### src/rtl/jtag_tap_ctrl.sv
// IEEE 1149.1 TAP controller: 16-state FSM, 4-bit IR, DR strobes, one-hot selects and TDO mux.
// Define TAP_IDCODE_DEFAULT_EN to make IDCODE the reset/TLR instruction (BYPASS otherwise).
module jtag_tap_ctrl (
    input  logic       TCK,
    input  logic       TRST,
    input  logic       TMS,
    input  logic       TDI,
    input  logic       BSR_TDO,
    input  logic       ID_REG_TDO,
    input  logic       USER_REG_TDO,
    output logic       CAPTUREDR,
    output logic       SHIFTDR,
    output logic       UPDATEDR,
    output logic       BYPASS_SELECT,
    output logic       SAMPLE_SELECT,
    output logic       EXTEST_SELECT,
    output logic       INTEST_SELECT,
    output logic       RUNBIST_SELECT,
    output logic       CLAMP_SELECT,
    output logic       IDCODE_SELECT,
    output logic       USERCODE_SELECT,
    output logic       HIGHZ_SELECT,
    output logic [3:0] IR,
    output logic [3:0] TAP_STATE,
    output logic       TDO,
    output logic       TDO_EN
);

    localparam int IR_W = 4;

    typedef enum logic [3:0] {
        S_EX2DR   = 4'h0,
        S_EX1DR   = 4'h1,
        S_SHDR    = 4'h2,
        S_PAUSEDR = 4'h3,
        S_SELIR   = 4'h4,
        S_UPDDR   = 4'h5,
        S_CAPDR   = 4'h6,
        S_SELDR   = 4'h7,
        S_EX2IR   = 4'h8,
        S_EX1IR   = 4'h9,
        S_SHIR    = 4'hA,
        S_PAUSEIR = 4'hB,
        S_RTI     = 4'hC,
        S_UPDIR   = 4'hD,
        S_CAPIR   = 4'hE,
        S_TLR     = 4'hF
    } tap_state_t;

    localparam logic [IR_W-1:0] I_EXTEST   = 4'b0000;
    localparam logic [IR_W-1:0] I_SAMPLE   = 4'b0001;
    localparam logic [IR_W-1:0] I_INTEST   = 4'b0010;
    localparam logic [IR_W-1:0] I_RUNBIST  = 4'b0011;
    localparam logic [IR_W-1:0] I_CLAMP    = 4'b0100;
    localparam logic [IR_W-1:0] I_IDCODE   = 4'b0101;
    localparam logic [IR_W-1:0] I_USERCODE = 4'b0110;
    localparam logic [IR_W-1:0] I_HIGHZ    = 4'b0111;
    localparam logic [IR_W-1:0] I_BYPASS   = 4'b1111;

`ifdef TAP_IDCODE_DEFAULT_EN
    localparam logic [IR_W-1:0] DEFAULT_IR = I_IDCODE;
`else
    localparam logic [IR_W-1:0] DEFAULT_IR = I_BYPASS;
`endif

    // Bit positions inside the one-hot select vector.
    localparam int SEL_BYPASS   = 0;
    localparam int SEL_SAMPLE   = 1;
    localparam int SEL_EXTEST   = 2;
    localparam int SEL_INTEST   = 3;
    localparam int SEL_RUNBIST  = 4;
    localparam int SEL_CLAMP    = 5;
    localparam int SEL_IDCODE   = 6;
    localparam int SEL_USERCODE = 7;
    localparam int SEL_HIGHZ    = 8;

    tap_state_t      state;
    tap_state_t      next_state;
    logic [IR_W-1:0] ir_sr;
    logic [IR_W-1:0] ir_reg;
    logic [8:0]      sel;
    logic            bypass_bit;
    logic            tdo_int;

    function automatic logic [8:0] decode_ir(input logic [IR_W-1:0] code);
        logic [8:0] onehot;
        onehot = '0;
        case (code)
            I_EXTEST:   onehot[SEL_EXTEST]   = 1'b1;
            I_SAMPLE:   onehot[SEL_SAMPLE]   = 1'b1;
            I_INTEST:   onehot[SEL_INTEST]   = 1'b1;
            I_RUNBIST:  onehot[SEL_RUNBIST]  = 1'b1;
            I_CLAMP:    onehot[SEL_CLAMP]    = 1'b1;
            I_IDCODE:   onehot[SEL_IDCODE]   = 1'b1;
            I_USERCODE: onehot[SEL_USERCODE] = 1'b1;
            I_HIGHZ:    onehot[SEL_HIGHZ]    = 1'b1;
            default:    onehot[SEL_BYPASS]   = 1'b1;
        endcase
        return onehot;
    endfunction

    always_ff @(posedge TCK) begin
        if (TRST) begin
            state <= S_TLR;
        end else begin
            state <= next_state;
        end
    end

    always_comb begin
        next_state = state;
        CAPTUREDR  = 1'b0;
        SHIFTDR    = 1'b0;
        UPDATEDR   = 1'b0;
        TDO_EN     = 1'b0;
        case (state)
            S_TLR:     next_state = TMS ? S_TLR   : S_RTI;
            S_RTI:     next_state = TMS ? S_SELDR : S_RTI;
            S_SELDR:   next_state = TMS ? S_SELIR : S_CAPDR;
            S_CAPDR: begin
                next_state = TMS ? S_EX1DR : S_SHDR;
                CAPTUREDR  = 1'b1;
            end
            S_SHDR: begin
                next_state = TMS ? S_EX1DR : S_SHDR;
                SHIFTDR    = 1'b1;
                TDO_EN     = 1'b1;
            end
            S_EX1DR:   next_state = TMS ? S_UPDDR : S_PAUSEDR;
            S_PAUSEDR: next_state = TMS ? S_EX2DR : S_PAUSEDR;
            S_EX2DR:   next_state = TMS ? S_UPDDR : S_SHDR;
            S_UPDDR: begin
                next_state = TMS ? S_SELDR : S_RTI;
                UPDATEDR   = 1'b1;
            end
            S_SELIR:   next_state = TMS ? S_TLR   : S_CAPIR;
            S_CAPIR:   next_state = TMS ? S_EX1IR : S_SHIR;
            S_SHIR: begin
                next_state = TMS ? S_EX1IR : S_SHIR;
                TDO_EN     = 1'b1;
            end
            S_EX1IR:   next_state = TMS ? S_UPDIR : S_PAUSEIR;
            S_PAUSEIR: next_state = TMS ? S_EX2IR : S_PAUSEIR;
            S_EX2IR:   next_state = TMS ? S_UPDIR : S_SHIR;
            S_UPDIR:   next_state = TMS ? S_SELDR : S_RTI;
            default:   next_state = S_TLR;
        endcase
    end

    // IR capture/shift register; the 01 pattern in the low bits is the 1149.1 capture value.
    always_ff @(posedge TCK) begin
        if (TRST) begin
            ir_sr <= 4'b0001;
        end else if (state == S_CAPIR) begin
            ir_sr <= 4'b0001;
        end else if (state == S_SHIR) begin
            ir_sr <= {TDI, ir_sr[IR_W-1:1]};
        end
    end

    always_ff @(posedge TCK) begin
        if (TRST) begin
            ir_reg <= DEFAULT_IR;
        end else if (next_state == S_TLR) begin
            ir_reg <= DEFAULT_IR;
        end else if (state == S_UPDIR) begin
            ir_reg <= ir_sr;
        end
    end

    // Selects trail IR by one clock; reset loads the default decode directly so one is always high.
    always_ff @(posedge TCK) begin
        if (TRST) begin
            sel <= decode_ir(DEFAULT_IR);
        end else begin
            sel <= decode_ir(ir_reg);
        end
    end

    always_ff @(posedge TCK) begin
        if (TRST) begin
            bypass_bit <= 1'b0;
        end else if (state == S_CAPDR) begin
            bypass_bit <= 1'b0;
        end else if (state == S_SHDR) begin
            bypass_bit <= TDI;
        end
    end

    // Internal serial sources change on rising TCK, so they are relaunched on the falling edge.
    always_ff @(negedge TCK) begin
        tdo_int <= (state == S_SHIR) ? ir_sr[0] : bypass_bit;
    end

    always_comb begin
        TDO = 1'b0;
        if (state == S_SHIR) begin
            TDO = tdo_int;
        end else if (state == S_SHDR) begin
            if (sel[SEL_SAMPLE] || sel[SEL_EXTEST] || sel[SEL_INTEST]) begin
                TDO = BSR_TDO;
            end else if (sel[SEL_IDCODE]) begin
                TDO = ID_REG_TDO;
            end else if (sel[SEL_USERCODE]) begin
                TDO = USER_REG_TDO;
            end else begin
                TDO = tdo_int;
            end
        end
    end

    assign IR              = ir_reg;
    assign TAP_STATE       = state;
    assign BYPASS_SELECT   = sel[SEL_BYPASS];
    assign SAMPLE_SELECT   = sel[SEL_SAMPLE];
    assign EXTEST_SELECT   = sel[SEL_EXTEST];
    assign INTEST_SELECT   = sel[SEL_INTEST];
    assign RUNBIST_SELECT  = sel[SEL_RUNBIST];
    assign CLAMP_SELECT    = sel[SEL_CLAMP];
    assign IDCODE_SELECT   = sel[SEL_IDCODE];
    assign USERCODE_SELECT = sel[SEL_USERCODE];
    assign HIGHZ_SELECT    = sel[SEL_HIGHZ];

endmodule
### config.mk
export PLATFORM = ihp-sg13g2
export DESIGN_NAME = jtag_tap_ctrl
export DESIGN_NICKNAME = d
export VERILOG_FILES = /design/src/rtl/jtag_tap_ctrl.sv
export SDC_FILE = /design/constraint.sdc
export NUM_CORES = 1
export LEC_CHECK = 0
export BUFFER_PORTS_ARGS = -buffer_cell sg13g2_buf_2
export CAP_MARGIN = 20
export CORE_MARGIN = 20
export CORE_UTILIZATION = 35
export DETAILED_ROUTE_END_ITERATION = 8
export PLACE_DENSITY = 0.55
export SLEW_MARGIN = 0
export SYNTH_ARGS = -nofsm -noshare
export SYNTH_HDL_FRONTEND = slang
export SYNTH_SLANG_ARGS = --single-unit
### constraint.sdc
create_clock -name TCK -period 1 [get_ports TCK]
set_input_delay 0.2 -clock TCK [delete_from_list [all_inputs] [get_ports TCK]]
set_output_delay 0.2 -clock TCK [all_outputs]
set_load 0.1 [all_outputs]
==> summary.txt, run 1 <==
Timing
  – Least-Margin Pin Slew: 225 ps
  – Slew margin rel.: 0.910
  – Skew final: 6.24 ps
  – Worst Slack Setup Final: -662 ps
  – RSZ-0062 raised after global routing: yes
  – Setup violators final: 6
  – Pins over their fanout limit: 0
  – Worst hold margin: 203 ps
  – Hold Vio Cnt, Final: 0
  – Fin. max-slew vios: 0

Worst setup path
  – Worst EP arrival: 1460 ps
  – Top Family by Delay on Critical Path: multiplexers
  – Critical Path Max Stage Delay: 170 ps
  – Crit end category: output port
  – Worst-path fanout max: 2
  – Worst Setup Path Type: register to output port
  – Required @ worst endpoint: 800 ps
  – Worst path slowest cell: dfrbpq_1
  – CP cell instances: mux2_1 > mux2_1 > mux2_1 > a21o_2 > buf_16
  – CP dominant cell by count: mux2_1
  – CP Launch Type: register
  – Crit path buf inv count: 1

Power and ir drop
  – VDD IR max: 5.34 mV
  – Total power: 2.10 mW
  – Leakage power: 173 nW
  – Pwr dens: 692 nW/um^2

Synthesis
  – Unique cell type count in the Yosys netlist: 25
  – Top-count cell post-synth: dfrbpq_1
  – Register bit count reported by yosys: 23
  – Mux cell area share after synthesis: 0.0723
  – Compound-Gate Fraction of Synth Area: 0.0473
  – Commonest cells post-synth: dfrbpq_1 (23), nor2_1 (14), nand2_1 (13)
  – Post-synthesis sequential area ratio: 0.554
  – Cells after synthesis: 115
  – Largest family of logic cells by synthesized area: simple AND/OR/NAND/NOR gates
  – Syn_area_per_cell: 17.7 um^2
  – Post-synth top flop: dfrbpq_1
  – Area fraction in and, or, nand and nor cells after synthesis: 0.285
  – Top cells by area, synth: dfrbpq_1 (55%), mux2_1 (6.3%), nor2_1 (5.0%), nand2_1 (4.6%), nand3_1 (3.6%)
  – Mapped cell area: 2030 um^2
  – Area fraction of the dominant cell type after synthesis: 0.554
  – Yosys warning count: 1
  – Post-synth top area cell: dfrbpq_1
  – Post-synthesis xor/xnor area fraction: 0

Detailed routing
  – Post-route DRC: 0
  – Drt pass-1 iters: 3
  – Routed wire length: 3.63 mm
  – Total number of vias: 950
  – Detail Route Antenna Nets: 0
  – WL/cell: 18.5 um
  – 1st-iter DRT viols: 40
  – Vias/cell: 4.85

Floorplan
  – Core area: 5450 um^2
  – Row cnt: 19
  – Ports: 29
  – Initial core utilization: 0.373
  – Die height: 116 um
  – # Taps: 0
  – Width of the die: 116 um
  – Die area: 13500 um^2

Clocking
  – Hold Buf Count CTS: 0
  – CTS tree: done
  – Clock buffer depth: 2
  – CTS root buffer: buf_4
  – Clk sink count: 23
  – CTS clk-pin slew, worst paths: 40 ps
  – Worst-skew pair later-pin latency: 190 ps
  – Max H-tree Level: 2
  – Total CTS buffers: 5

Place
  – IO Port Bufs: 28
  – Placed instance area: 2770 um^2
  – GPL Wtd Cong: 0.540
  – Detail Placement HPWL: 3.00 mm

Cells and area
  – Fraction of layout cells with a size suffix above 1: 0.316
  – Final nets: 202
  – Post-route cell area: 3040 um^2
  – Layout area overhead: 49.4%
  – Antenna Cells: 0

Job
  – Max-cap violation count: 0

Global route
  – Initial antenna violation count: 0
  – Largest net degree at the start of global routing: 9
  – GR Overflow Total: 0
  – Total track usage: 0.0406
  – First-pass GRT wire length: 5.97 mm
  – Vias in the first global route: 987

Status
  – Failing checks: setup timing
  – Status: finished with violations

Worst hold path
  – Min-delay worst type: primary input to register
## routing by layer
metal	track usage	wire length (um)	share of wire
Metal2	0.102	2030	0.56
Metal3	0.0651	1580	0.44
Metal4	0	15	0.0041
Metal5	0	0	0
## power breakdown
part	switching, mW	internal, mW
sequential	0.0214	1.25
combinational	0.246	0.172
clock	0.200	0.213
## tightest hold or removal path, cell delays in order
cell and delay, ps:
buf_2 60, nand3_1 40, a21oi_1 50
## logic make-up (layout without fill, tap and decap cells)
kind of cell	count (synthesis)	in the layout
compound gates	10	10
buf+inv	7	66
flops	23	23
mux	8	8
other cells	1	23
simple gates	66	66
## state kept, by name (all words and copies together) (netlist names)
| name | count |
|---|---|
| IR | 4 |
| TAP_STATE | 4 |
| bypass_bit | 1 |
| ir_sr | 4 |
| sel | 9 |
| tdo_int | 1 |
## cell type report
class / instances / area [um^2]
fillers: 305 / 2410
flip-flops and latches: 23 / 1130
multi-input cells: 84 / 853
repair buffers: 55 / 773
tie cells: 23 / 167
clock buffers: 7 / 87.1
clock inverters: 2 / 10.9
inverters: 2 / 10.9
## final timing paths
| check | cells after the start | start | slack (ps) | to |
|---|---|---|---|---|
| setup / recovery | 5 | tdo_int$_DFF_N_ | -660 | TDO |
| hold / removal | 3 | TDI | 200 | bypass_bit$_SDFFE_PP0P_ |
| setup reg to reg | 3 | TAP_STATE[2]$_SDFF_PP1_ | -190 | tdo_int$_DFF_N_ |
| hold reg to reg | 2 | bypass_bit$_SDFFE_PP0P_ | 320 | bypass_bit$_SDFFE_PP0P_ |
## cell usage in the layout, fill, tap and decap left out, types with 3 or more instances in the layout
master,n
dfrbpq_1,19
nand2b_1,6
buf_2,27
and2_1,5
buf_8,5
or2_1,4
buf_16,6
nand2_1,12
inv_1,4
dfrbpq_2,4
nor3_1,4
buf_1,17
nor2b_2,3
a21oi_1,6
nor2_2,4
buf_4,7
tiehi,23
mux2_1,7
nand3_1,8
nor2_1,10
## through the flow
step                std cells  setup TNS (ps)  utilization  setup WS, ps
floorplan                 137           -1940            -          -465
global placement          183           -1320        0.508          -437
detailed placement        183           -1410        0.508          -456
CTS                       192           -1300        0.551          -673
global route              196           -1660        0.557          -723
finish                    196           -1160        0.557          -662
## what timing repair did
item / in CTS / in global routing
endpoints found under the setup margin: 16 / 14
pin swaps: 5 / 8
gates resized for setup: 22 / 5
hold endpoints to repair: 0 / 0
setup buffers: 1 / 5
No activity file was read; power rests on OpenSTA's default activity.
==> run 2: changes to the inputs <==
--- a/constraint.sdc
+++ b/constraint.sdc
@@ -3,2 +3,2 @@
 set_output_delay 0.2 -clock TCK [all_outputs]
-set_load 0.1 [all_outputs]
+set_load 0.01 [all_outputs]
==> run 2 against run 1 <==
Compared with the run above: the run still ends with setup timing unresolved; clock skew is 1.8 ps lower; first-iteration DRC count is 10% lower; routed wire length is 2.2% higher; total power is 7.2% lower; via count is 3.3% lower; worst hold slack worse by 21 ps; critical endpoint unchanged.
==> summary.txt, run 2 (synthesized netlist as in run 1, its figures left out) <==
Status
  – Status: finished with violations
  – Failing checks: setup timing

Place
  – GPL Wtd Cong: 0.536 (-0.85%)
  – Setup WS pre-CTS: -409 ps (+47.3 ps)
  – IO Port Bufs: 28 (unchanged)
  – Detail Placement HPWL: 2.97 mm (-1.1%)
  – Dpl cells: 180 (-1.6%)

Detailed routing
  – 1st-iter DRT viols: 36 (-10%)
  – Drt pass-1 iters: 4 (+1)
  – WL/cell: 19.4 um (+4.9%)
  – Total number of vias: 919 (-3.3%)
  – Detail Route Antenna Nets: 0 (unchanged)
  – Post-route DRC: 0 (unchanged)
  – Routed wire length: 3.71 mm (+2.2%)
  – Vias/cell: 4.81 (-0.73%)

Clocking
  – Clock buffer depth: 2 (unchanged)
  – Clk sink count: 23 (unchanged)
  – Total CTS buffers: 5 (unchanged)
  – CTS tree: done
  – Max H-tree Level: 2 (unchanged)
  – CTS root buffer: buf_4
  – CTS clk-pin slew, worst paths: 40 ps (about the same)
  – Hold Buf Count CTS: 0 (unchanged)
  – Worst-skew pair later-pin latency: 190 ps (about the same)

Cells and area
  – Commonest non-fill, non-tap cells in the layout: buf_2 (31), tiehi (23), dfrbpq_1 (21)
  – Fill cells: 338 (+11%)
  – Top reg by flops: sel
  – Antenna Cells: 0 (unchanged)
  – Number of flip-flops in the largest register: 9 (unchanged)
  – Final nets: 198 (-2.0%)
  – Core Util, Final: 0.516 (-0.0416)
  – Area of the multi-input gates: 864 um^2 (+1.3%)
  – Layout area overhead: 38.2%
  – FF/Latch Area: 1130 um^2 (-0.32%)
  – Most common cell after layout, fill and taps aside: buf_2
  – Fraction of layout cells with a size suffix above 1: 0.304 (-0.0127)
  – Layout Cells excl Fill: 191 (-2.6%)

Floorplan
  – Die area: 13500 um^2 (unchanged)
  – Die height: 116 um (unchanged)
  – Ports: 29 (unchanged)
  – # Taps: 0 (unchanged)
  – Initial core utilization: 0.373 (unchanged)
  – Width of the die: 116 um (unchanged)
  – Row cnt: 19 (unchanged)
  – Core area: 5450 um^2 (unchanged)

Worst setup path
  – Worst-path fanout max: 2 (unchanged)
  – Worst EP arrival: 1390 ps (-70 ps)
  – R2R setup slack: -180 ps (about the same)
  – Worst path slowest cell: dfrbpq_1
  – Required @ worst endpoint: 800 ps (about the same)
  – Critical Path Max Stage Delay: 170 ps (about the same)
  – CP dominant cell by count: mux2_1
  – Worst Setup Path Type: register to output port
  – Crit end category: output port
  – CP Launch Type: register
  – CP cell instances: mux2_1 > mux2_1 > mux2_1 > a21o_1 > buf_2

Global route
  – Initial antenna violation count: 0 (unchanged)
  – First-pass GRT wire length: 6.07 mm (+1.7%)
  – Vias in the first global route: 982 (-0.51%)
  – Total track usage: 0.0409 (+0.000300)
  – Largest net degree at the start of global routing: 9 (unchanged)
  – GR Overflow Total: 0 (unchanged)

Timing
  – Pins over their fanout limit: 0 (unchanged)
  – RSZ-0062 raised after global routing: yes
  – Fin. max-slew vios: 0 (unchanged)
  – Slew margin rel.: 0.933 (+0.0230)
  – Least-Margin Pin Slew: 167 ps (-57.6 ps)
  – Setup violators final: 5 (-1)
  – Post-route setup TNS: -975 ps (+189 ps)
  – Worst Slack Setup Final: -594 ps (+67.4 ps)
  – Hold Vio Cnt, Final: 0 (unchanged)
  – Skew final: 4.40 ps (-1.84 ps)

Power and ir drop
  – Int Power: 1.60 mW (-1.9%)
  – Clock power frac: 0.202 (+0.006)
  – Leakage power: 176 nW (+1.8%)
  – Sequential share of power: 0.651 (+0.046)
  – Net Sw Power: 0.345 mW (-26%)
  – Switching Fraction: 0.177 (-0.0449)
  – VDD IR max: 4.11 mV (-23%)
  – Logic gate share of total power: 0.147 (-0.052)
  – Pwr dens: 694 nW/um^2 (+0.24%)

Worst hold path
  – Min-delay worst type: primary input to register

Job
  – Max-cap violation count: 0 (unchanged)
## run 2: layer usage
| metal | GRT usage | vias to the layer above | part of all wire | routed length (um) |
|---|---|---|---|---|
| Metal1 | - | 536 | - | - |
| Metal3 | 0.0641 | 6 | 0.42 | 1560 |
| Metal2 | 0.104 | 377 | 0.57 | 2110 |
| Metal4 | 0 | 0 | 0.011 | 40 |
| Metal5 | 0 | - | 0 | 0 |
## run 2: worst paths after layout
path	start	cells past startpoint	endpoint
hold reg to reg	bypass_bit$_SDFFE_PP0P_	2	bypass_bit$_SDFFE_PP0P_
setup reg to reg	TAP_STATE[2]$_SDFF_PP1_	3	tdo_int$_DFF_N_
hold / removal	TRST	2	bypass_bit$_SDFFE_PP0P_
setup / recovery	tdo_int$_DFF_N_	5	TDO
## run 2: timing repair
| action | 4_1_cts | 5_1_grt |
|---|---|---|
| setup buffers | 4 | 2 |
| pin swaps | 3 | 8 |
| endpoints found under the setup margin | 10 | 14 |
| gates resized for setup | 15 | 15 |
## run 2: area by class of cell
class	count	share of cell area
clock buffer	6	0.0284
clock inverter	2	0.00388
inverter	2	0.00388
multi-input combinational	84	0.307
sequential	23	0.402
tie	23	0.0594
timing repair buffer	51	0.194
## run 2: per-stage QoR
step                power (mW)  hold slack [ps]  cell area, um^2
detailed placement        1.51              313             2530
finish                    1.95              181             2810
global placement          1.51              313             2530
CTS                       1.94              176             2730
floorplan                 1.43              280             2200
global route              2.04              183             2810
## run 2: power by group through the flow
stage | clock network [mW] | registers [mW] | logic, mW
after detailed placement | 0.00746 | 1.28 | 0.220
after floorplan | 0.00746 | 1.29 | 0.136
final | 0.394 | 1.27 | 0.287
after global routing | 0.449 | 1.27 | 0.318
after CTS | 0.411 | 1.27 | 0.260
after global placement | 0.00746 | 1.28 | 0.218
## run 2: worst max-delay path: cells and delay by family (launching register included)
| kind | cells | cell delay [ps] |
|---|---|---|
| buffers and inverters | 1 | 80 |
| AO/OA/AOI/OAI | 1 | 110 |
| flip-flops | 1 | 170 |
| multiplexers | 3 | 340 |
==> run 3: changes to the inputs <==
- ABC_AREA: not set -> 1
==> run 3 against run 2 <==
Compared with the run above: the run still ends with setup timing unresolved; critical path depth rose by 2; setup slack better by 56 ps; register-to-register slack hardly changed; die area increased by 2.3%; non-clock buffer count rose by 10.
==> summary.txt, run 3 <==
Floorplan
  – Die area: 13800 um^2 (+2.3%)
  – Core area: 5550 um^2 (+1.9%)
  – Initial core utilization: 0.379 (+0.00612)
  – Width of the die: 118 um (+1.2%)
  – Ports: 29 (unchanged)
  – # Taps: 0 (unchanged)
  – Die height: 118 um (+1.2%)
  – Row cnt: 19 (unchanged)

Detailed routing
  – Vias/cell: 4.83 (+0.36%)
  – Detail Route Antenna Nets: 0 (unchanged)
  – Post-route DRC: 0 (unchanged)
  – 1st-iter DRT viols: 29 (-19%)
  – Metal4 wire length: 25 um (-38%)
  – Metal3 wire length: 1.75 mm (+12%)
  – Total number of vias: 1130 (+23%)
  – Drt pass-1 iters: 4 (unchanged)
  – Metal2 wire length: 2.75 mm (+30%)
  – Routed wire length: 4.53 mm (+22%)
  – WL/cell: 19.3 um (-0.50%)

Worst setup path
  – Crit end category: output port
  – R2R Path Start: TAP_STATE[1]$_SDFF_PP1_
  – R2R Path End: tdo_int$_DFF_N_
  – CP cell instances: nand2_2 > nand3b_1 > nand3_1 > o21ai_1 > nand2_1 > o21ai_1 > buf_2
  – CP dominant cell by count: o21ai_1
  – CP Depth: 7 (+2)
  – Worst Reg-to-Reg Cells: 6 (+3)
  – CP Launch Type: register
  – Critical Path Max Stage Delay: 190 ps (+20 ps)
  – R2R setup slack: -190 ps (about the same)
  – Crit path buf inv count: 1 (unchanged)
  – Worst path slowest cell: dfrbpq_2
  – Worst-path fanout max: 2 (unchanged)
  – Worst Setup Path Type: register to output port
  – Worst EP arrival: 1340 ps (-50 ps)
  – Top Family by Delay on Critical Path: simple AND/OR/NAND/NOR gates
  – Required @ worst endpoint: 800 ps (about the same)

Place
  – Detail Placement HPWL: 3.47 mm (+17%)
  – GPL Wtd Cong: 0.514 (-4.1%)
  – Placed instance area: 2680 um^2 (+6.0%)
  – IO Port Bufs: 28 (unchanged)
  – Dpl cells: 215 (+19%)

Clocking
  – Total CTS buffers: 5 (unchanged)
  – Max H-tree Level: 2 (unchanged)
  – CTS clk-pin slew, worst paths: 40 ps (about the same)
  – Clock buffer depth: 2 (unchanged)
  – CTS tree: done
  – CTS root buffer: buf_4
  – Hold Buf Count CTS: 0 (unchanged)
  – Worst-skew pair later-pin latency: 190 ps (about the same)
  – Clk sink count: 23 (unchanged)

Timing
  – Fin. max-slew vios: 0 (unchanged)
  – RSZ-0062 raised after global routing: yes
  – Least-Margin Pin Slew: 216 ps (+48.9 ps)
  – Worst hold margin: 169 ps (-12.4 ps)
  – Setup violators final: 9 (+4)
  – Worst Slack Setup Final: -538 ps (+55.9 ps)
  – Pins over their fanout limit: 0 (unchanged)
  – Hold Vio Cnt, Final: 0 (unchanged)
  – Post-route setup TNS: -1060 ps (-83.4 ps)
  – Slew margin rel.: 0.914 (-0.0195)
  – Skew final: 4.45 ps (+0.0456 ps)

Cells and area
  – Top reg by flops: sel
  – Antenna Cells: 0 (unchanged)
  – Layout area overhead: 50.2%
  – Fraction of layout cells with a size suffix above 1: 0.359 (+0.0553)
  – Commonest non-fill, non-tap cells in the layout: buf_2 (34), nand2_1 (28), tiehi (23)
  – Final nets: 240 (+21%)
  – Post-route cell area: 3160 um^2 (+13%)
  – Most common cell after layout, fill and taps aside: buf_2
  – Layout Cells excl Fill: 234 (+23%)
  – Number of flip-flops in the largest register: 9 (unchanged)

Synthesis
  – Area fraction of the dominant cell type after synthesis: 0.535 (-0.0191)
  – Post-synth top flop: dfrbpq_1
  – Commonest cells post-synth: nand2_1 (36), dfrbpq_1 (23), inv_1 (19)
  – Post-synth top area cell: dfrbpq_1
  – Syn_area_per_cell: 14.6 um^2 (-17%)
  – Top-count cell post-synth: nand2_1
  – Cells after synthesis: 144 (+25%)
  – Post-synthesis sequential area ratio: 0.535 (-0.0191)
  – Register bit count reported by yosys: 23 (unchanged)
  – Unique cell type count in the Yosys netlist: 18 (-28%)
  – Yosys warning count: 1 (unchanged)
  – Top cells by area, synth: dfrbpq_1 (54%), nand2_1 (12%), o21ai_1 (5.2%), inv_1 (4.9%), nor4_1 (4.1%)
  – Mapped cell area: 2100 um^2 (+3.6%)

Power and ir drop
  – Leakage power: 165 nW (-6.6%)
  – Pwr dens: 817 nW/um^2 (+18%)
  – VDD IR max: 7.47 mV (+82%)
  – Total power: 2.58 mW (+33%)

Worst hold path
  – Min-delay worst type: primary input to register
  – Worst Hold Launch: TRST
  – WHS Path Cells: 2 (unchanged)
  – WHS Endpoint: sel[5]$_SDFF_PP0_

Global route
  – First-pass GRT wire length: 6.57 mm (+8.3%)
  – Initial antenna violation count: 0 (unchanged)
  – GR Overflow Total: 0 (unchanged)
  – Vias in the first global route: 1046 (+6.5%)
  – Largest net degree at the start of global routing: 9 (unchanged)
  – Total track usage: 0.0435 (+0.00262)

Job
  – Max-cap violation count: 0 (unchanged)

Status
  – Status: finished with violations
  – Failing checks: setup timing
run 3: cell types whose count changed after synthesis, sizes merged, moves of 2 or more:
cell / previous run / this run
or2: 4 / 0
nand3: 8 / 6
inv: 3 / 21
nand2: 13 / 38
nor4: 2 / 8
and2: 5 / 0
o21ai: 2 / 12
mux2: 8 / 0
buf: 4 / 1
a21oi: 6 / 8
nand2b: 8 / 2
run 3: through the flow:
step | setup WS (ps) | util
floorplan | -352 | -
global placement | -265 | 0.483
detailed placement | -302 | 0.483
CTS | -513 | 0.523
global route | -585 | 0.569
finish | -538 | 0.569
run 3: logic make-up after synthesis:
kind of cell    synth area share
flops                      0.535
simple gates               0.312
buf+inv                   0.0629
compound gates            0.0862
other cells              0.00345
run 3: report_power, final:
part / internal (mW) / switching [mW] / total, mW
registers: 1.36 / 0.0591 / 1.42
clock network: 0.213 / 0.201 / 0.414
logic: 0.368 / 0.379 / 0.747
total: 1.94 / 0.639 / 2.58
run 3: worst max-delay path by stage:
stage          slack [ps]              end                     from
2_1_floorplan        -350  tdo_int$_DFF_N_  TAP_STATE[1]$_SDFF_PP1_
5_1_grt              -590              TDO          tdo_int$_DFF_N_
6_report             -540              TDO          tdo_int$_DFF_N_
3_3_place_gp         -260              TDO          tdo_int$_DFF_N_
3_5_place_dp         -300              TDO          tdo_int$_DFF_N_
4_1_cts              -510              TDO          tdo_int$_DFF_N_
run 3: worst register-to-register path, stage delays in order (launching register included):
cell and delay (ps):
dfrbpq_2 200, inv_4 30, nor2_2 80, inv_4 40, nor2_2 60, nand2_2 70, o21ai_1 80
run 3: area by class of cell:
class | instances | area, um^2
timing repair buffer | 61 | 706
inverter | 20 | 134
fill | 338 | 2390
multi-input combinational | 98 | 922
tie | 23 | 167
sequential | 23 | 1130
clock inverter | 2 | 10.9
clock buffer | 7 | 87.1
run 3: metal layers:
layer   share of wire  track usage
Metal5              0            0
Metal4         0.0055            0
Metal3           0.39       0.0598
Metal2           0.61        0.122
run 3: what timing repair did:
action / 4_1_cts / 5_1_grt
cloned: 0 / 0
setup buffers: 5 / 8
resized for setup: 22 / 33
pin swaps: 6 / 11
setup endpoints to repair: 9 / 13
